[src/rtl/mem_access_stage_if.sv]
// Data-memory request/response bus between the MEM stage and data RAM.
// master: req/we/addr/wdata out, gnt/rvalid/rdata in; slave: mirrored.
interface mem_access_stage_if;
  logic        mem_req;
  logic        mem_we;
  logic [31:0] mem_addr;
  logic [31:0] mem_wdata;
  logic        mem_gnt;
  logic        mem_rvalid;
  logic [31:0] mem_rdata;

  modport master (
    output mem_req, mem_we, mem_addr, mem_wdata,
    input  mem_gnt, mem_rvalid, mem_rdata
  );

  modport slave (
    input  mem_req, mem_we, mem_addr, mem_wdata,
    output mem_gnt, mem_rvalid, mem_rdata
  );
endinterface

[src/rtl/mem_access_stage.sv]
// MEM stage: issues loads/stores, stalls until done, registers writeback/redirect.
// Ports: clk, reset_n, EX/MEM inputs, mem (master bus), stall, wb_*, redirect_*, misaligned.
module mem_access_stage (
  input  logic        clk,
  input  logic        reset_n,
  input  logic [31:0] pc_data,
  input  logic [31:0] rs2_data,
  input  logic [4:0]  rd_address,
  input  logic [31:0] alu_rd_result,
  input  logic        alu_rd_result_is_zero,
  input  logic [31:0] alu_pc_result,
  input  logic [1:0]  next_pc_src,
  input  logic        reg_write_data_src,
  input  logic        reg_wren,
  input  logic        ram_wren,
  mem_access_stage_if.master mem,
  output logic        stall,
  output logic        wb_wren,
  output logic [4:0]  wb_rd_address,
  output logic [31:0] wb_data,
  output logic        redirect_valid,
  output logic [31:0] redirect_pc,
  output logic        misaligned
);

  typedef enum logic [1:0] {
    IDLE,
    REQ,
    WAIT
  } state_t;

  state_t state, state_nxt;

  logic store, load, access, misal;
  logic done, req_c;
  logic is_jump;
  logic [31:0] wb_data_nxt;

  assign store  = ram_wren;
  assign load   = ~ram_wren & reg_write_data_src & reg_wren;
  assign access = store | load;
  assign misal  = access & (alu_rd_result[1:0] != 2'b00);

  assign is_jump = next_pc_src[1];

  always_comb begin
    state_nxt = state;
    req_c     = 1'b0;
    done      = 1'b0;
    unique case (state)
      IDLE: begin
        if (!access || misal) begin
          done = 1'b1;
        end else begin
          req_c = 1'b1;
          if (mem.mem_gnt) begin
            if (store) done = 1'b1;
            else state_nxt = WAIT;
          end else begin
            state_nxt = REQ;
          end
        end
      end
      REQ: begin
        req_c = 1'b1;
        if (mem.mem_gnt) begin
          if (store) begin
            done      = 1'b1;
            state_nxt = IDLE;
          end else begin
            state_nxt = WAIT;
          end
        end
      end
      WAIT: begin
        if (mem.mem_rvalid) begin
          done      = 1'b1;
          state_nxt = IDLE;
        end
      end
      default: state_nxt = IDLE;
    endcase
  end

  // Held low during reset so upstream is not frozen by a dead request.
  assign mem.mem_req   = req_c & reset_n;
  assign stall         = ~done & reset_n;
  assign mem.mem_addr  = {alu_rd_result[31:2], 2'b00};
  assign mem.mem_we    = ram_wren;
  assign mem.mem_wdata = rs2_data;

  always_comb begin
    wb_data_nxt = alu_rd_result;
    if (load) wb_data_nxt = mem.mem_rdata;
    else if (is_jump) wb_data_nxt = pc_data + 32'd4;
  end

  always_ff @(posedge clk or negedge reset_n) begin
    if (!reset_n) begin
      state <= IDLE;
    end else begin
      state <= state_nxt;
    end
  end

  always_ff @(posedge clk or negedge reset_n) begin
    if (!reset_n) begin
      wb_wren        <= 1'b0;
      wb_rd_address  <= 5'd0;
      wb_data        <= 32'd0;
      redirect_valid <= 1'b0;
      redirect_pc    <= 32'd0;
      misaligned     <= 1'b0;
    end else if (done) begin
      wb_wren        <= reg_wren & (rd_address != 5'd0)
                        & ~store & ~misal;
      wb_rd_address  <= rd_address;
      wb_data        <= wb_data_nxt;
      redirect_valid <= ((next_pc_src == 2'd1) & alu_rd_result_is_zero)
                        | is_jump;
      redirect_pc    <= (next_pc_src == 2'd3)
                        ? {alu_rd_result[31:1], 1'b0}
                        : alu_pc_result;
      misaligned     <= misal;
    end else begin
      // Stalled edge: pulses stay single-cycle per instruction.
      wb_wren        <= 1'b0;
      redirect_valid <= 1'b0;
      misaligned     <= 1'b0;
    end
  end

endmodule

[src/flat_wrapper.sv]
// flat-port wrapper written by rule: the top's interface ports become plain ports
module mem_access_stage_flat 
  (clk, reset_n, pc_data, rs2_data, rd_address, alu_rd_result, alu_rd_result_is_zero, alu_pc_result, next_pc_src, reg_write_data_src, reg_wren, ram_wren, stall, wb_wren, wb_rd_address, wb_data, redirect_valid, redirect_pc, misaligned, mem_mem_req, mem_mem_we, mem_mem_addr, mem_mem_wdata, mem_mem_gnt, mem_mem_rvalid, mem_mem_rdata);
  mem_access_stage_if mem_i ();
  input  logic clk;
  input  logic reset_n;
  input  logic [31:0] pc_data;
  input  logic [31:0] rs2_data;
  input  logic [4:0] rd_address;
  input  logic [31:0] alu_rd_result;
  input  logic alu_rd_result_is_zero;
  input  logic [31:0] alu_pc_result;
  input  logic [1:0] next_pc_src;
  input  logic reg_write_data_src;
  input  logic reg_wren;
  input  logic ram_wren;
  output logic stall;
  output logic wb_wren;
  output logic [4:0] wb_rd_address;
  output logic [31:0] wb_data;
  output logic redirect_valid;
  output logic [31:0] redirect_pc;
  output logic misaligned;
  output wire logic [$bits(mem_i.mem_req)-1:0] mem_mem_req;
  output wire logic [$bits(mem_i.mem_we)-1:0] mem_mem_we;
  output wire logic [$bits(mem_i.mem_addr)-1:0] mem_mem_addr;
  output wire logic [$bits(mem_i.mem_wdata)-1:0] mem_mem_wdata;
  input wire logic [$bits(mem_i.mem_gnt)-1:0] mem_mem_gnt;
  input wire logic [$bits(mem_i.mem_rvalid)-1:0] mem_mem_rvalid;
  input wire logic [$bits(mem_i.mem_rdata)-1:0] mem_mem_rdata;
  assign mem_mem_req = mem_i.mem_req;
  assign mem_mem_we = mem_i.mem_we;
  assign mem_mem_addr = mem_i.mem_addr;
  assign mem_mem_wdata = mem_i.mem_wdata;
  assign mem_i.mem_gnt = mem_mem_gnt;
  assign mem_i.mem_rvalid = mem_mem_rvalid;
  assign mem_i.mem_rdata = mem_mem_rdata;
  mem_access_stage u_core (.clk(clk), .reset_n(reset_n), .pc_data(pc_data), .rs2_data(rs2_data), .rd_address(rd_address), .alu_rd_result(alu_rd_result), .alu_rd_result_is_zero(alu_rd_result_is_zero), .alu_pc_result(alu_pc_result), .next_pc_src(next_pc_src), .reg_write_data_src(reg_write_data_src), .reg_wren(reg_wren), .ram_wren(ram_wren), .mem(mem_i), .stall(stall), .wb_wren(wb_wren), .wb_rd_address(wb_rd_address), .wb_data(wb_data), .redirect_valid(redirect_valid), .redirect_pc(redirect_pc), .misaligned(misaligned));
endmodule
[config.mk]
export PLATFORM = ihp-sg13g2
export DESIGN_NAME = mem_access_stage_flat
export DESIGN_NICKNAME = d
export VERILOG_FILES = /design/src/rtl/mem_access_stage_if.sv /design/src/rtl/mem_access_stage.sv /design/src/flat_wrapper.sv
export SDC_FILE = /design/constraint.sdc
export NUM_CORES = 1
export LEC_CHECK = 0
export BUFFER_PORTS_ARGS = -buffer_cell sg13g2_buf_4
export CAP_MARGIN = 0
export CORE_UTILIZATION = 46
export CTS_BUF_LIST = sg13g2_buf_4 sg13g2_buf_8 sg13g2_buf_16
export DETAILED_ROUTE_END_ITERATION = 8
export MAX_ROUTING_LAYER = Metal4
export PLACE_DENSITY_LB_ADDON = 0.1
export SLEW_MARGIN = 25
export SYNTH_ARGS = -nofsm -noshare
export SYNTH_HDL_FRONTEND = slang
export SYNTH_SLANG_ARGS = --single-unit
[constraint.sdc]
create_clock -name clk -period 1.7 [get_ports clk]
set_input_delay 0.34 -clock clk [delete_from_list [all_inputs] [get_ports clk]]
set_output_delay 0.34 -clock clk [all_outputs]
set_load 0.05 [all_outputs]
[ihp-sg13g2_excerpts/config.mk]
# Excerpt of ihp-sg13g2/config.mk
# A value set with ?= is a default, which the design's own settings replace.
export DONT_USE_CELLS += \
sg13g2_lgcp_1 \
sg13g2_sighold \
sg13g2_slgcp_1 \
sg13g2_dfrbp_2
export IO_PLACER_V ?= Metal2
export IO_PLACER_H ?= Metal3
export MIN_ROUTING_LAYER    ?= Metal2
export MAX_ROUTING_LAYER    ?= Metal5
[ihp-sg13g2_excerpts/tech.lef]
# Excerpt of ihp-sg13g2/lef/sg13g2_tech.lef
LAYER Metal2
  TYPE ROUTING ;
  DIRECTION VERTICAL ;
  PITCH 0.48 ;
  WIDTH 0.20 ;
END Metal2
LAYER Metal3
  TYPE ROUTING ;
  DIRECTION HORIZONTAL ;
  PITCH 0.42 ;
  WIDTH 0.20 ;
END Metal3
LAYER Metal4
  TYPE ROUTING ;
  DIRECTION VERTICAL ;
  PITCH 0.48 ;
  WIDTH 0.20 ;
END Metal4
LAYER Metal5
  TYPE ROUTING ;
  DIRECTION HORIZONTAL ;
  PITCH 0.42 ;
  WIDTH 0.20 ;
END Metal5
# Excerpt of ihp-sg13g2/lef/sg13g2_stdcell.lef
SITE CoreSite
  CLASS CORE ;
  SIZE 0.48 BY 3.78 ;
END CoreSite
[ihp-sg13g2_excerpts/setRC.tcl]
# Excerpt of ihp-sg13g2/setRC.tcl
# Resistance in kohm and capacitance in pF, per um of wire. Final timing uses extracted values instead.
set_layer_rc -layer Metal2 -resistance 2.53519E-03 -capacitance 1.69121E-04
set_layer_rc -layer Metal3 -resistance 1.54329E-03 -capacitance 1.82832E-04
set_layer_rc -layer Metal4 -resistance 6.31424E-04 -capacitance 1.66454E-04
set_layer_rc -layer Metal5 -resistance 6.84051E-04 -capacitance 8.57431E-05
set_wire_rc -signal -resistance 2.07259E-03 -capacitance 1.73072E-04
set_wire_rc -clock -resistance 2.48603E-03 -capacitance 1.44812E-04
[ihp-sg13g2_excerpts/cells.lib]
/* Parts of the Liberty data used for synthesis and timing (excerpt, values as in the source).
   Cells: for some kinds of gate, the type with the most instances after synthesis (run 1). Some
   cells of the worst setup path after layout (run 1) are included. Some of that path's arcs have
   their delay table, with only the index points near the path's slews and loads. Of an arc's
   conditions, only those that set its delay on the path are kept. Everything else is left out. */
/* ihp-sg13g2/lib/sg13g2_stdcell_typ_1p20V_25C.lib */
library (sg13g2_stdcell_typ_1p20V_25C) {
  delay_model : table_lookup;
  capacitive_load_unit (1,pf);
  leakage_power_unit : "1pW";
  time_unit : "1ns";
  voltage_unit : "1V";
  nom_temperature : 25;
  nom_voltage : 1.2;
  operating_conditions (sg13g2_stdcell_typ_1p20V_25C) {
    process : 1;
    temperature : 25;
    voltage : 1.2;
  }
  lu_table_template (TIMING_DELAY_7x7ds1) {
    variable_1 : input_net_transition;
    variable_2 : total_output_net_capacitance;
  }
  cell (sg13g2_a21oi_1) {
    area : 9.072;
    cell_leakage_power : 114.477;
    pin (Y) {
      direction : "output";
      function : "!((A1*A2)+B1)";
    }
    pin (A1) {
      direction : "input";
      capacitance : 0.00301392;
      rise_capacitance : 0.00298592;
      fall_capacitance : 0.00304192;
    }
    pin (A2) {
      direction : "input";
      capacitance : 0.00304949;
      rise_capacitance : 0.00309582;
      fall_capacitance : 0.00300316;
    }
    pin (B1) {
      direction : "input";
      capacitance : 0.00287829;
      rise_capacitance : 0.0029488;
      fall_capacitance : 0.00280779;
    }
  }
  cell (sg13g2_a221oi_1) {
    area : 14.5152;
    pin (Y) {
      direction : "output";
      function : "!((A1*A2)+(B1*B2)+C1)";
      timing () {
        related_pin : "B1";
        timing_sense : negative_unate;
        timing_type : combinational;
        when : "(A1 * !A2 * B2 * !C1)";
        cell_fall (TIMING_DELAY_7x7ds1) {
          index_1 ("0.0186, 0.0966");
          index_2 ("0.001, 0.0234");
          values ( \
            "0.0456987, 0.140543", \
            "0.0772352, 0.182867" \
          );
        }
      }
    }
    pin (A1) {
      direction : "input";
      capacitance : 0.00296655;
      rise_capacitance : 0.00294125;
      fall_capacitance : 0.00299185;
    }
    pin (A2) {
      direction : "input";
      capacitance : 0.00300247;
      rise_capacitance : 0.00305076;
      fall_capacitance : 0.00295419;
    }
    pin (B1) {
      direction : "input";
      capacitance : 0.00292453;
      rise_capacitance : 0.00291621;
      fall_capacitance : 0.00293285;
    }
    pin (B2) {
      direction : "input";
      capacitance : 0.00302059;
      rise_capacitance : 0.00308525;
      fall_capacitance : 0.00295594;
    }
    pin (C1) {
      direction : "input";
      capacitance : 0.0028559;
      rise_capacitance : 0.00293337;
      fall_capacitance : 0.00277843;
    }
  }
  cell (sg13g2_and2_1) {
    area : 9.072;
    pin (X) {
      direction : "output";
      function : "(A*B)";
      timing () {
        related_pin : "B";
        timing_sense : positive_unate;
        timing_type : combinational;
        cell_rise (TIMING_DELAY_7x7ds1) {
          index_1 ("0.0186, 0.0966, 0.174");
          index_2 ("0.001, 0.0234");
          values ( \
            "0.0708644, 0.139707", \
            "0.101782, 0.171414", \
            "0.12286, 0.19369" \
          );
        }
      }
    }
    pin (A) {
      direction : "input";
      capacitance : 0.00254256;
      rise_capacitance : 0.00254437;
      fall_capacitance : 0.00254074;
    }
    pin (B) {
      direction : "input";
      capacitance : 0.00253612;
      rise_capacitance : 0.0025895;
      fall_capacitance : 0.00248274;
    }
  }
  cell (sg13g2_buf_1) {
    area : 7.2576;
    cell_leakage_power : 110.317;
    pin (X) {
      direction : "output";
      function : "A";
    }
    pin (A) {
      direction : "input";
      capacitance : 0.00226339;
      rise_capacitance : 0.00229273;
      fall_capacitance : 0.00223405;
    }
  }
  cell (sg13g2_buf_2) {
    area : 9.072;
    pin (X) {
      direction : "output";
      function : "A";
      timing () {
        related_pin : "A";
        timing_sense : positive_unate;
        timing_type : combinational;
        cell_fall (TIMING_DELAY_7x7ds1) {
          index_1 ("0.0186, 0.0966, 0.174");
          index_2 ("0.001, 0.0468");
          values ( \
            "0.0610477, 0.122568", \
            "0.0973287, 0.160149", \
            "0.121182, 0.185907" \
          );
        }
      }
    }
    pin (A) {
      direction : "input";
      capacitance : 0.00261926;
      rise_capacitance : 0.002663;
      fall_capacitance : 0.00257552;
    }
  }
  cell (sg13g2_buf_4) {
    area : 14.5152;
    pin (X) {
      direction : "output";
      function : "A";
      timing () {
        related_pin : "A";
        timing_sense : positive_unate;
        timing_type : combinational;
        cell_rise (TIMING_DELAY_7x7ds1) {
          index_1 ("0.0186, 0.0966, 0.174");
          index_2 ("0.001, 0.0936");
          values ( \
            "0.0708627, 0.146472", \
            "0.112562, 0.189354", \
            "0.142069, 0.221334" \
          );
        }
      }
    }
    pin (A) {
      direction : "input";
      capacitance : 0.00370215;
      rise_capacitance : 0.0038592;
      fall_capacitance : 0.00354511;
    }
  }
  cell (sg13g2_dfrbpq_1) {
    area : 48.9888;
    cell_leakage_power : 510.516;
    pin (Q) {
      direction : "output";
      function : "IQ";
    }
    pin (CLK) {
      direction : "input";
      capacitance : 0.00276968;
      rise_capacitance : 0.00296935;
      fall_capacitance : 0.00253673;
    }
    pin (D) {
      direction : "input";
      capacitance : 0.00141962;
      rise_capacitance : 0.00140953;
      fall_capacitance : 0.00142972;
    }
    pin (RESET_B) {
      direction : "input";
      capacitance : 0.00508666;
      rise_capacitance : 0.00509659;
      fall_capacitance : 0.00507838;
    }
    ff (IQ,IQN) {
      clear : "RESET_B'";
      clocked_on : "CLK";
      next_state : "D";
    }
  }
  cell (sg13g2_dfrbpq_2) {
    area : 50.8032;
    pin (Q) {
      direction : "output";
      function : "IQ";
      timing () {
        related_pin : "CLK";
        timing_sense : non_unate;
        timing_type : rising_edge;
        cell_fall (TIMING_DELAY_7x7ds1) {
          index_1 ("0.0186, 0.0966, 0.174");
          index_2 ("0.001, 0.0468");
          values ( \
            "0.166796, 0.229169", \
            "0.204373, 0.266674", \
            "0.229688, 0.291984" \
          );
        }
      }
    }
    pin (CLK) {
      direction : "input";
      capacitance : 0.00277906;
      rise_capacitance : 0.00297907;
      fall_capacitance : 0.00254571;
    }
    pin (D) {
      direction : "input";
      capacitance : 0.00142328;
      rise_capacitance : 0.00141333;
      fall_capacitance : 0.00143324;
    }
    pin (RESET_B) {
      direction : "input";
      capacitance : 0.00513072;
      rise_capacitance : 0.00514108;
      fall_capacitance : 0.00512209;
    }
    ff (IQ,IQN) {
      clear : "RESET_B'";
      clocked_on : "CLK";
      next_state : "D";
    }
  }
  cell (sg13g2_nand2_1) {
    area : 7.2576;
    cell_leakage_power : 81.2456;
    pin (Y) {
      direction : "output";
      function : "!(A*B)";
    }
    pin (A) {
      direction : "input";
      capacitance : 0.00288593;
      rise_capacitance : 0.00292764;
      fall_capacitance : 0.00284422;
    }
    pin (B) {
      direction : "input";
      capacitance : 0.00297812;
      rise_capacitance : 0.00309603;
      fall_capacitance : 0.0028602;
    }
  }
  cell (sg13g2_nor2_2) {
    area : 10.8864;
    pin (Y) {
      direction : "output";
      function : "!(A+B)";
      timing () {
        related_pin : "A";
        timing_sense : negative_unate;
        timing_type : combinational;
        cell_rise (TIMING_DELAY_7x7ds1) {
          index_1 ("0.0186, 0.0966");
          index_2 ("0.001, 0.0234, 0.039");
          values ( \
            "0.0393946, 0.106203, 0.15156", \
            "0.0627281, 0.136898, 0.183051" \
          );
        }
      }
    }
    pin (A) {
      direction : "input";
      capacitance : 0.00580332;
      rise_capacitance : 0.0057576;
      fall_capacitance : 0.00584904;
    }
    pin (B) {
      direction : "input";
      capacitance : 0.00560432;
      rise_capacitance : 0.00575112;
      fall_capacitance : 0.00545751;
    }
  }
  cell (sg13g2_nor3_1) {
    area : 9.072;
    pin (Y) {
      direction : "output";
      function : "!(A+B+C)";
      timing () {
        related_pin : "C";
        timing_sense : negative_unate;
        timing_type : combinational;
        cell_rise (TIMING_DELAY_7x7ds1) {
          index_1 ("0.0186, 0.0966");
          index_2 ("0.001, 0.0234");
          values ( \
            "0.05497, 0.255903", \
            "0.079928, 0.28532" \
          );
        }
      }
    }
    pin (A) {
      direction : "input";
      capacitance : 0.00301098;
      rise_capacitance : 0.00297013;
      fall_capacitance : 0.00305182;
    }
    pin (B) {
      direction : "input";
      capacitance : 0.00302226;
      rise_capacitance : 0.00301265;
      fall_capacitance : 0.00303188;
    }
    pin (C) {
      direction : "input";
      capacitance : 0.00289876;
      rise_capacitance : 0.00297618;
      fall_capacitance : 0.00282134;
    }
  }
  cell (sg13g2_o21ai_1) {
    area : 9.072;
    cell_leakage_power : 126.64;
    pin (Y) {
      direction : "output";
      function : "!((A1+A2)*B1)";
    }
    pin (A1) {
      direction : "input";
      capacitance : 0.00337155;
      rise_capacitance : 0.00346418;
      fall_capacitance : 0.00327892;
    }
    pin (A2) {
      direction : "input";
      capacitance : 0.0033406;
      rise_capacitance : 0.00352754;
      fall_capacitance : 0.00315366;
    }
    pin (B1) {
      direction : "input";
      capacitance : 0.00320963;
      rise_capacitance : 0.00329962;
      fall_capacitance : 0.00311964;
    }
  }
}
Word level (Yosys, flattened, before mapping)

Index checks and enable logic that the tools add are counted.

Equality and inequality tests: 8
Reduce and logical (&&, ||, !) cells: 6
Bitwise gates (word level): 14
Add/sub/neg operators: 1
Muxes and demuxes: 20

Operators by type and width:

| cell                  | count |
|---|---|
| $mux 32               | 3 |
| $add 32x3->32 const B | 1 |
| $mux 2                | 6 |
| $and 1x1->1           | 9 |
| $mux 1                | 8 |
| $ne 2x2->1 const B    | 3 |
| $pmux 2 s3            | 1 |
| $reduce_bool 5->1     | 1 |
| $eq 2x1->1 const B    | 2 |
| $eq 2x2->1 const B    | 2 |
| $reduce_and 4->1      | 1 |
| $ne 3x3->1 const B    | 1 |
| $not 1->1             | 3 |
| $pmux 1 s3            | 1 |
| $logic_not 2->1       | 1 |
| $or 1x1->1            | 2 |
| $pmux 1 s2            | 1 |
| $reduce_bool 2->1     | 1 |
| $logic_not 1->1       | 1 |
| $logic_or 1x1->1      | 1 |

Output and inout port bits: 139
Input port bits: 175
Flip-flop bits (word level): 74

Logic depth before layout (Yosys ltp)

Gate-level depths: netlist (run 1).

Depth after elaboration: 10
Gate-level depth with buffers: 7
Depth with buffers taken out: 5

Worst setup path after synthesis (run 1)

Ideal clock, no wire load.

Path type: input to output
From: input alu_rd_result[1]
To: output stall
Arrival time: 1.279 ns
Path buffers: 3
Cell stages on the path: 7
Slack: 0.081 ns
Required time: 1.360 ns
Cell sequence: nor3_1 > a221oi_1 > nor2_1 > buf_4 > buf_4 > buf_2 > and2_1

Word-level cells in the longest chain between the ends: 7

Ends and longest elaborated chain:

| element           | RTL line               | source |
|---|---|---|
| start, declared   | flat_wrapper.sv:10     | `input logic [31:0] alu_rd_result;` |
| $reduce_bool 2->1 | mem_access_stage.sv:42 | `assign misal = access & (alu_rd_result[1:0] != 2'b00);` |
| $and 1x1->1       | mem_access_stage.sv:42 |  |
| $logic_or 1x1->1  | mem_access_stage.sv:52 | `if (!access \|\| misal) begin` |
| $mux 1            | mem_access_stage.sv:52 |  |
| $pmux 1 s3        | mem_access_stage.sv:50 | `unique case (state)` |
| $not 1->1         | mem_access_stage.sv:87 | `assign stall = ~done & reset_n;` |
| $and 1x1->1       | mem_access_stage.sv:87 |  |
| end, declared     | flat_wrapper.sv:17     | `output logic stall;` |

No other way between the ends.

Worst setup path after layout (run 1)

From: register u_core.state[1]
To: output stall

Word-level cells in the longest chain between the ends: 4
Elaborated cells on any way between the ends: 6
Classes of those cells: eq/ne: 2; mux: 1; bitwise: 2; reduce/logical: 1

Ends and longest elaborated chain:

| element                                  | RTL line                | source |
|---|---|---|
| start, declared                          | mem_access_stage.sv:32  | `state_t state, state_nxt;` |
| start signal, assigned                   | mem_access_stage.sv:102 | `state <= state_nxt;` |
| $eq 2x2->1, or another cell as far along | mem_access_stage.sv:50  |  |
| $pmux 1 s3 (*)                           | mem_access_stage.sv:50  |  |
| $not 1->1 (*)                            | mem_access_stage.sv:87  |  |
| $and 1x1->1 (*)                          | mem_access_stage.sv:87  |  |

Every way passes the cells marked *; elsewhere a longest branch is shown, timed or not.

Use of the excerpt's cells after synthesis (run 1)

Instances and area:

| cell type        | count | total area (µm²) |
|---|---|---|
| buf_1            | 93    | 675.0 |
| dfrbpq_1         | 74    | 3625.2 |
| nand2_1          | 59    | 428.2 |
| o21ai_1          | 51    | 462.7 |
| a21oi_1          | 49    | 444.5 |
| and2_1           | 39    | 353.8 |
| buf_4            | 5     | 72.6 |
| nor3_1           | 5     | 45.4 |
| buf_2            | 2     | 18.1 |
| a221oi_1         | 1     | 14.5 |
| other types (20) | 192   | 2452.9 |
| all cells        | 570   | 8592.8 |

Worst setup path after layout (run 1), arc by arc

Loads are pin plus wire capacitance. Wire resistance can move a delay away from a plain table lookup.

Path type: register to output
Clock arrival at the launching flip-flop: 0.4519 ns

Arc by arc:

| cell type | timing arc | edge in and out | input wire delay (ns) | input transition (ns) | load capacitance (pF) | cell delay (ns) | arrival at the output (ns) |
|---|---|---|---|---|---|---|---|
| dfrbpq_2  | CLK->Q     | rise->fall      | 0.0000                | 0.0356                | 0.0231                | 0.2049          | 0.6568 |
| nor3_1    | C->Y       | fall->rise      | 0.0002                | 0.0480                | 0.0039                | 0.0902          | 0.7472 |
| a221oi_1  | B1->Y      | rise->fall      | 0.0000                | 0.0918                | 0.0044                | 0.0913          | 0.8386 |
| buf_2     | A->X       | fall->fall      | 0.0000                | 0.0779                | 0.0151                | 0.1078          | 0.9464 |
| nor2_2    | A->Y       | fall->rise      | 0.0002                | 0.0366                | 0.0058                | 0.0595          | 1.0061 |
| and2_1    | B->X       | rise->rise      | 0.0000                | 0.0469                | 0.0079                | 0.1034          | 1.1095 |
| buf_4     | A->X       | rise->rise      | 0.0001                | 0.0453                | 0.0542                | 0.1282          | 1.2377 |

Arrival time: 1.2387 ns
Required time: 1.3600 ns
Slack: 0.1213 ns

==> metrics.cfg, run 1 <==
[run_status]
status=finished with violations
violations=fanout limit

[layout]
final_cells=807
antenna_cells=0
syn2layout_area_growth_pct=47.9
final_nets=978
fillCellCount=876
drive_gt1_share_pct=35.6

[synthesis]
yosys-mux-area-fraction_pct=9.08
yosysWarnings=1
syn_inst=570
netlist_area_um2=8590
yosys.area_share.simple_pct=19.1
syn_avg_cell_area_um2=15.1
synth-compound-area-share_pct=15.1
ys_seq_elements=74
synth_xor_area_share_pct=4.56
synth_comb_area_leader=simple AND/OR/NAND/NOR gates
yosysUniqueCellTypes=30
seq_area_frac_synth_pct=42.2

[placement]
place_inst=782
gp_congestion=0.716
dp_slack_ps=-8.81
numPortBuffers=247
hpwl_um=21800

[sta]
tns_ps=0
finalHoldViolCount=0
drv_slew=0
slew_headroom_pct=87.0
rsz0062_at_grt=no
period_minus_slack_ps=1580
clock.fmax_mhz=633
setup_ws_ps=121
worst_pin_slew_ps=327
drv_fanout=1
setup_viol=0
post-route-period-util_pct=92.9
finalClockSkew_ps=2.45

[clocking]
cts_made_buffers=17
cts_sinks=74
clk_latency_ps=450
cts_buffer_depth=2
root_buffer=buf_4
htree_levels=4
cts_tree=done
clk_pin_slew_worst_paths_ps=40

[critical_path]
cp.required_ps=1360
critical_path_class=flip-flop to output pin
worstSetupEndpointType=output pin
path_max_fanout=6
crit_path_start_kind=flip-flop
arrival_ps=1240

[pwr]
p_comb_share_pct=25.4
p_leak_uw=0.447
p_int_uw=4800
switching_share_pct=25.6
clockPowerShare_pct=31.9
cellPowerDensity_nw_per_um2=508
pwr-share-seq_pct=42.7
switching_power_uw=1650
vdd_ir_drop_max_mv=16.2

[route]
first_pass_iters=4
metal3RoutedLength_um=11300
vias_per_cell=5.81
vias=4690
initialDrtViolationCount=202
final_antenna_net_count=0
topRoutingLayerUsed=Metal4
wl_metal4_um=639
wl_metal2_um=13600
remaining_drc_errors=0
avgRoutedWirePerCell_um=31.7
wl_um=25600

[global_routing]
grt_max_degree=17
grt_pass1_wl_um=37100
grt_antenna_before_repair=0
grt.overflow.total=0
track_usage_pct=16.0
grt_pass1_vias=4901

[floorplanning]
taps=0
core_area_um2=18000
die_area_um2=29500
start_util_pct=47.6
dieWidth_um=172
io_pins=314
rows=35
die-height_um=172

[worst_hold_path]
hold_class=input pin to flip-flop

[job]
maxCapViolCount=0

metrics by stage:
step / hold WS [ps] / util (%) / cell area (um^2) / total power [uW]
2_1_floorplan: 270 / - / 8600 / 3740
3_3_place_gp: 275 / 66.0 / 11900 / 4390
3_5_place_dp: 279 / 66.0 / 11900 / 4420
4_1_cts: 20.5 / 70.4 / 12700 / 6490
5_1_grt: 6.22 / 70.5 / 12700 / 6680
6_report: 25.1 / 70.5 / 12700 / 6460
worst paths after layout:
check / from / endpoint / slack (ps) / cells past startpoint
worst min-delay path: mem_mem_gnt / u_core.state[0] / 30 / 2
worst min register to register: u_core.redirect_pc[21] / u_core.redirect_pc[21] / 290 / 2
worst max-delay path: u_core.state[1] / stall / 120 / 6
max in group asynchronous: reset_n / u_core.redirect_pc[18] / 1050 / 3
worst max register to register: u_core.state[1] / u_core.redirect_pc[4] / 190 / 12
min in group asynchronous: reset_n / u_core.wb_data[0] / 110 / 1
per-layer routing:
| metal | track usage, % | vias up |
|---|---|---|
| Metal1 | - | 2409 |
| Metal3 | 18.1 | 118 |
| Metal2 | 29.2 | 2163 |
| Metal4 | 0.0616 | 0 |
| Metal5 | - | - |
repair_timing:
action,CTS,global route
pin swaps,0,2
setup buffers,0,2
endpoints found under the setup margin,1,1
resized for setup,1,1
hold buffers,0,0
worst max-delay path, stage by stage, from the launching register on:
cell and delay [ps]:
dfrbpq_2 200, nor3_1 90, a221oi_1 90, buf_2 110, nor2_2 60, and2_1 100
buf_4 130
placed cells by master, fill, tap and decap left out:
master / n
nand4_1: 10
nand3_1: 14
inv_1: 14
nand2_1: 59
dfrbpq_1: 73
dfrbpq_2: 1
buf_16: 16
buf_8: 2
mux2_1: 43
a221oi_1: 1
and4_1: 5
nor4_1: 6
xnor2_1: 20
nor2b_1: 18
buf_1: 50
xor2_1: 7
nor2_2: 1
or2_1: 1
and2_1: 39
a22oi_1: 5
nor3_1: 5
buf_2: 16
nor4_2: 2
a21oi_1: 49
nor3_2: 1
a21o_1: 25
o21ai_1: 51
nand3b_1: 3
buf_4: 248
nor2_1: 14
tielo: 2
nand2b_1: 5
and3_1: 1
power by group through the flow:
stage / Sequential [uW] / Clock [uW] / Combinational, uW
after floorplan: 3190 / 0 / 551
after global placement: 2770 / 0 / 1620
after detailed placement: 2780 / 0 / 1640
after CTS: 2760 / 2080 / 1650
after global routing: 2780 / 2160 / 1740
final: 2760 / 2060 / 1640
flip-flops by register name, summed over array words and instances (netlist names):
register               flops
u_core.state               2
u_core.wb_wren             1
u_core.wb_data            32
u_core.redirect_pc        32
u_core.redirect_valid      1
u_core.misaligned          1
u_core.wb_rd_address       5
cell type report:
type	instances	area, um^2	share of cell area, %
clock buffer	17	740	5.83
sequential	74	3630	28.5
clock inverter	6	32.7	0.257
timing repair buffer	315	4140	32.6
multi-input combinational	385	4110	32.3
tie	2	14.5	0.114
inverter	8	43.5	0.343
cells by family after synthesis:
family	count (synthesis)
and+or+nand+nor	184
other	1
muxes	43
xor gates and xnor gates	27
AOI/OAI and AO/OA	131
buffers and inverters	110
DFF	74
cell usage after synthesis:
cell / instances / area share [%]
buf_1: 93 / 7.9
dfrbpq_1: 74 / 42
nand2_1: 59 / 5.0
o21ai_1: 51 / 5.4
a21oi_1: 49 / 5.2
mux2_1: 43 / 9.1
and2_1: 39 / 4.1
a21o_1: 25 / 3.7
xnor2_1: 20 / 3.4
nor2b_1: 18 / 1.9
nor2_1: 15 / 1.3
nand3_1: 14 / 1.5
nand4_1: 10 / 1.3
inv_1: 8 / 0.51
xor2_1: 7 / 1.2
nor4_1: 6 / 0.76
a22oi_1: 5 / 0.63
and4_1: 5 / 0.84
buf_4: 5 / 0.84
nand2b_1: 5 / 0.53
nor3_1: 5 / 0.53
nand3b_1: 3 / 0.44
buf_2: 2 / 0.21
buf_8: 2 / 0.55
nor4_2: 2 / 0.51
a221oi_1: 1 / 0.17
and3_1: 1 / 0.15
nor3_2: 1 / 0.19
or2_1: 1 / 0.11
tielo: 1 / 0.084
(Power assumes the default switching activity.)
==> run 2: changes to the inputs <==
- CORE_UTILIZATION: 46 -> 47
- CTS_BUF_LIST: sg13g2_buf_4 sg13g2_buf_8 sg13g2_buf_16 -> sg13g2_buf_8
- GPL_ROUTABILITY_DRIVEN: default -> 0
- SETUP_SLACK_MARGIN: default -> 0.02
==> run 2 against run 1 <==
The flow still finishes with violations (fanout limit). Clock-buffer cell count did not move. Critical path depth is 1 lower. Clock power down 41%. Final cell count unchanged. Die area decreased by 1.7%. Non-clock buffer count stayed put. Maximum frequency increased by 7.2%. Hold slack better by 230 ps. Utilization down 1.0 points. Critical endpoint unchanged. Largest power group unchanged.
==> metrics.cfg, run 2 (same netlist as run 1, synthesis figures left out) <==
[critical_path]
crit_path_start_kind=flip-flop
arrival_ps=1130  ; -110 ps
cp.required_ps=1360  ; about the same
critPathSlowestCell=dfrbpq_1
worstSetupEndpointType=output pin
path_max_fanout=6  ; unchanged
cp-startpoint=u_core.state[1]
max_stage_delay_ps=220  ; +20 ps
critical_path_class=flip-flop to output pin
crit_chain=nor3_1 > a221oi_1 > nor2_1 > and2_1 > buf_4
r2r-start=u_core.state[1]

[clocking]
cts_resized=0  ; -1
holdBufCountCts=0  ; unchanged
clk_pin_slew_worst_paths_ps=30  ; about the same
cts_tree=done
cts_setup_buffers=0  ; unchanged
root_buffer=buf_8
clk_latency_ps=230  ; -220 ps
cts_made_buffers=17  ; unchanged
cts_sinks=74  ; unchanged
htree_levels=4  ; unchanged
cts_buffer_depth=2  ; unchanged

[layout]
stdcell_area_um2=12400  ; -2.5%
final_common_cell=buf_4
syn2layout_area_growth_pct=44.2
layout_common_cells=buf_4, dfrbpq_1, nand2_1
drive_gt1_share_pct=35.6  ; unchanged
final_nets=978  ; unchanged
top_regs=u_core.redirect_pc (32), u_core.wb_data (32), u_core.wb_rd_address (5)
antenna_cells=0  ; unchanged

[sta]
slew_headroom_pct=84.8  ; -2.2 points
finalHoldViolCount=0  ; unchanged
finalClockSkew_ps=2.82  ; +0.370 ps
drv_slew=0  ; unchanged
setup_viol=0  ; unchanged
worst_pin_slew_ps=381  ; +54.1 ps
setup_ws_ps=227  ; +106 ps
period_minus_slack_ps=1470  ; -106 ps
clock.fmax_mhz=679  ; +7.2%
post-route-period-util_pct=86.7  ; -6.2 points
rsz0062_at_grt=no
tns_ps=0  ; unchanged
drv_fanout=1  ; unchanged

[pwr]
switching_share_pct=27.2  ; +1.5 points
switching_power_uw=1530  ; -7.6%
p_int_uw=4100  ; -15%
clockPowerShare_pct=21.8  ; -10 points
pwr-share-seq_pct=49.1  ; +6.4 points
vdd_ir_drop_max_mv=7.71  ; -52%
p_comb_share_pct=29.1  ; +3.7 points
p_leak_uw=0.453  ; +1.4%
cellPowerDensity_nw_per_um2=454  ; -11%

[route]
remaining_drc_errors=0  ; unchanged
avgRoutedWirePerCell_um=31.4  ; -0.93%
first_pass_iters=4  ; unchanged
final_antenna_net_count=0  ; unchanged
vias_per_cell=5.81  ; about the same
initialDrtViolationCount=283  ; +40%
vias=4692  ; +0.043%
wl_um=25300  ; -0.93%

[floorplanning]
rows=35  ; unchanged
core_area_um2=17800  ; -1.1%
die-height_um=170  ; -0.85%
taps=0  ; unchanged
die_area_um2=29000  ; -1.7%
start_util_pct=48.2  ; +0.51 points
dieWidth_um=170  ; -0.85%
io_pins=314  ; unchanged

[global_routing]
grt_max_degree=17  ; unchanged
track_usage_pct=16.3  ; +0.31 points
grt_pass1_wl_um=37100  ; +0.13%
grt.overflow.total=0  ; unchanged
grt_pass1_vias=4946  ; +0.92%
grt_antenna_before_repair=0  ; unchanged

[worst_hold_path]
hold_class=input pin to flip-flop
worstHoldStart=mem_mem_gnt

[job]
maxCapViolCount=0  ; unchanged

[placement]
hpwl_um=22000  ; +0.84%
dp_slack_ps=106  ; +115 ps
place_area_um2=12000  ; +0.35%
numPortBuffers=247  ; unchanged

[run_status]
status=finished with violations
violations=fanout limit

==> run 2: cell count changes in the layout (fill, tap and decap cells not counted) <==
| cell | delta |
|---|---|
| buf_8 | +17 |
| buf_2 | -2 |
| buf_4 | +3 |
| dfrbpq_2 | -1 |
| nor2_2 | -1 |
| buf_16 | -16 |
| buf_1 | -2 |
| nor2_1 | +1 |
| dfrbpq_1 | +1 |
==> run 2: worst paths after layout <==
kind                            cells past startpoint                       to  slack [ps]
worst min register to register                      2    u_core.redirect_pc[1]         290
worst min-delay path                                2          u_core.state[0]         260
worst max-delay path                                5                    stall         230
max in group asynchronous                           4  u_core.wb_rd_address[4]         840
min in group asynchronous                           1          u_core.state[0]         310
worst max register to register                      7  u_core.wb_rd_address[1]         310
==> run 2: final cells by class <==
class,count,area [um^2]
clock buffer,17,401
clock inverter,6,32.7
fill,834,5460
inverter,8,43.5
multi-input combinational,385,4100
sequential,74,3630
tie,2,14.5
timing repair buffer,315,4170
==> run 2: power by group through the flow <==
stage	Combinational, uW	Sequential [uW]	Clock (uW)
global placement	1620	2770	0
finish	1640	2760	1220
CTS	1650	2760	1240
floorplan	551	3190	0
detailed placement	1640	2780	0
global route	1730	2780	1320
==> run 2: layer usage <==
| layer | track usage, % | wire [um] |
|---|---|---|
| Metal2 | 30.0 | 13600 |
| Metal5 | - | 0 |
| Metal3 | 18.1 | 11100 |
| Metal4 | 0.173 | 598 |
==> run 2: critical path: cells and delay by family, from the launching register on <==
family / cells / cell delay [ps]
AND/OR/NAND/NOR: 3 / 430
flip-flops: 1 / 220
AO/OA/AOI/OAI: 1 / 130
buffers and inverters: 1 / 130
==> run 2: per-stage QoR <==
| stage | std cells | utilization, % | total power, uW | hold slack (ps) |
|---|---|---|---|---|
| finish | 807 | 69.4 | 5630 | 258 |
| global route | 807 | 69.4 | 5830 | 250 |
| CTS | 807 | 69.4 | 5650 | 247 |
| detailed placement | 784 | 67.0 | 4420 | 279 |
| global placement | 784 | 67.0 | 4400 | 274 |
| floorplan | 571 | - | 3740 | 270 |
==> run 3: changes to the inputs <==
- MAX_ROUTING_LAYER: Metal4 -> default
==> run 3 against run 2 <==
The flow still finishes with violations (fanout limit). Final cell count stayed put. Global-route usage is 4.5 points lower. Power is 0.22% lower. Clock skew hardly changed. Die area stayed put. Highest routed layer unchanged. Clock-buffer cell count stayed put. Critical path depth stayed put.
==> metrics.cfg, run 3 (same netlist as run 1, synthesis figures left out) <==
[run_status]
status=finished with violations
violations=fanout limit

[route]
vias_per_cell=5.85  ; +0.58%
wl_metal2_um=13500  ; -0.92%
metal3RoutedLength_um=11200  ; +0.64%
first_pass_iters=4  ; unchanged
wl_um=25300  ; about the same
avgRoutedWirePerCell_um=31.4  ; about the same
final_antenna_net_count=0  ; unchanged
initialDrtViolationCount=283  ; unchanged
topRoutingLayerUsed=Metal4
remaining_drc_errors=0  ; unchanged
vias=4719  ; +0.58%
wl_metal4_um=638  ; +6.7%

[worst_hold_path]
hold_class=input pin to flip-flop
hold_end=u_core.state[0]
worstHoldStart=mem_mem_gnt
hold_depth=2  ; unchanged

[sta]
rsz0062_at_grt=no
slew_headroom_pct=85.4  ; +0.56 points
whs_ps=261  ; +3.81 ps
finalClockSkew_ps=2.62  ; -0.203 ps
post-route-period-util_pct=85.8  ; -0.90 points
worst_pin_slew_ps=367  ; -14.0 ps
setup_viol=0  ; unchanged
clock.fmax_mhz=686  ; +1.0%
tns_ps=0  ; unchanged
drv_slew=0  ; unchanged
finalHoldViolCount=0  ; unchanged
period_minus_slack_ps=1460  ; -15.2 ps
drv_fanout=1  ; unchanged

[clocking]
htree_levels=4  ; unchanged
cts_resized=0  ; unchanged
clk_latency_ps=220  ; about the same
cts_made_buffers=17  ; unchanged
cts_setup_buffers=0  ; unchanged
cts_tree=done
holdBufCountCts=0  ; unchanged
root_buffer=buf_8
clk_pin_slew_worst_paths_ps=30  ; about the same
cts_sinks=74  ; unchanged
cts_buffer_depth=2  ; unchanged

[floorplanning]
core_area_um2=17800  ; unchanged
die-height_um=170  ; unchanged
dieWidth_um=170  ; unchanged
start_util_pct=48.2  ; unchanged
io_pins=314  ; unchanged
taps=0  ; unchanged
die_area_um2=29000  ; unchanged
rows=35  ; unchanged

[critical_path]
critPathSlowestCell=dfrbpq_1
crit_chain=nor3_1 > a221oi_1 > nor2_1 > and2_1 > buf_4
crit_family=simple AND/OR/NAND/NOR gates
crit_path_start_kind=flip-flop
arrival_ps=1120  ; about the same
path_max_fanout=6  ; unchanged
r2r_end=u_core.wb_rd_address[2]
rrSetupSlack_ps=320  ; about the same
r2r-start=u_core.state[1]
cp.required_ps=1360  ; about the same
critical_path_class=flip-flop to output pin
reg2regPathDepth=7  ; unchanged
max_stage_delay_ps=220  ; about the same
worstSetupEndpointType=output pin
crit_buf_inv=1  ; unchanged

[global_routing]
grt_antenna_before_repair=0  ; unchanged
grt_pass1_vias=4917  ; -0.59%
grt_pass1_wl_um=37100  ; -0.23%
track_usage_pct=11.8  ; -4.5 points
grt_max_degree=17  ; unchanged
grt.overflow.total=0  ; unchanged

[layout]
final_nets=978  ; unchanged
fillCellCount=834  ; unchanged
final_common_cell=buf_4
antenna_cells=0  ; unchanged
layout_common_cells=buf_4, dfrbpq_1, nand2_1
top_regs=u_core.redirect_pc (32), u_core.wb_data (32), u_core.wb_rd_address (5)
drive_gt1_share_pct=35.6  ; unchanged
syn2layout_area_growth_pct=44.2  ; unchanged

[job]
maxCapViolCount=0  ; unchanged

[pwr]
p_total_uw=5610  ; -0.22%
p_leak_uw=0.453  ; unchanged
cellPowerDensity_nw_per_um2=453  ; -0.22%
vdd_ir_drop_max_mv=7.66  ; -0.61%

[placement]
numPortBuffers=247  ; unchanged
hpwl_um=22000  ; unchanged

[run 3: cell counts in the layout (fill, tap and decap cells not counted)]
Identical to the previous run, type by type.
[run 3: worst register-to-register path, stage delays in order (launching register included)]
cell	delay [ps]
dfrbpq_1	220
nor3_1	120
a221oi_1	120
nor2_1	170
buf_4	180
buf_2	130
buf_2	150
mux2_1	180
[run 3: per-layer routing]
metal | global-route usage [%] | up-vias
Metal1 | - | 2411
Metal2 | 30.2 | 2179
Metal4 | 0.220 | 0
Metal5 | 0 | -
Metal3 | 18.0 | 129
[run 3: per-stage QoR]
step | cell area [um^2] | util (%) | instances | setup slack [ps]
2_1_floorplan | 8600 | - | 571 | 80.9
3_3_place_gp | 12000 | 67.0 | 784 | 112
3_5_place_dp | 12000 | 67.0 | 784 | 106
4_1_cts | 12400 | 69.4 | 807 | 212
5_1_grt | 12400 | 69.4 | 807 | 142
6_report | 12400 | 69.4 | 807 | 242
[run 3: cell type report]
cell class | instances | area (um^2) | share of cell area [%]
inverters | 8 | 43.5 | 0.352
flip-flops and latches | 74 | 3630 | 29.3
clock inverters | 6 | 32.7 | 0.264
clock buffers | 17 | 401 | 3.24
repair buffers | 315 | 4170 | 33.6
multi-input cells | 385 | 4100 | 33.1
tie cells | 2 | 14.5 | 0.117
[run 3: how the worst max path moves through the flow]
| stage | start | to | slack (ps) | cells past startpoint |
|---|---|---|---|---|
| after detailed placement | pc_data[4] | u_core.wb_data[24] | 110 | 9 |
| after floorplan | alu_rd_result[1] | stall | 80 | 7 |
| after CTS | u_core.state[1] | stall | 210 | 5 |
| final | u_core.state[1] | stall | 240 | 5 |
| after global routing | u_core.state[1] | stall | 140 | 5 |
| after global placement | pc_data[9] | u_core.wb_data[25] | 110 | 9 |
[run 3: power by group]
group | internal [uW] | switching [uW] | total, uW
sequential | 2660 | 101 | 2760
combinational | 698 | 942 | 1640
clock | 737 | 474 | 1210
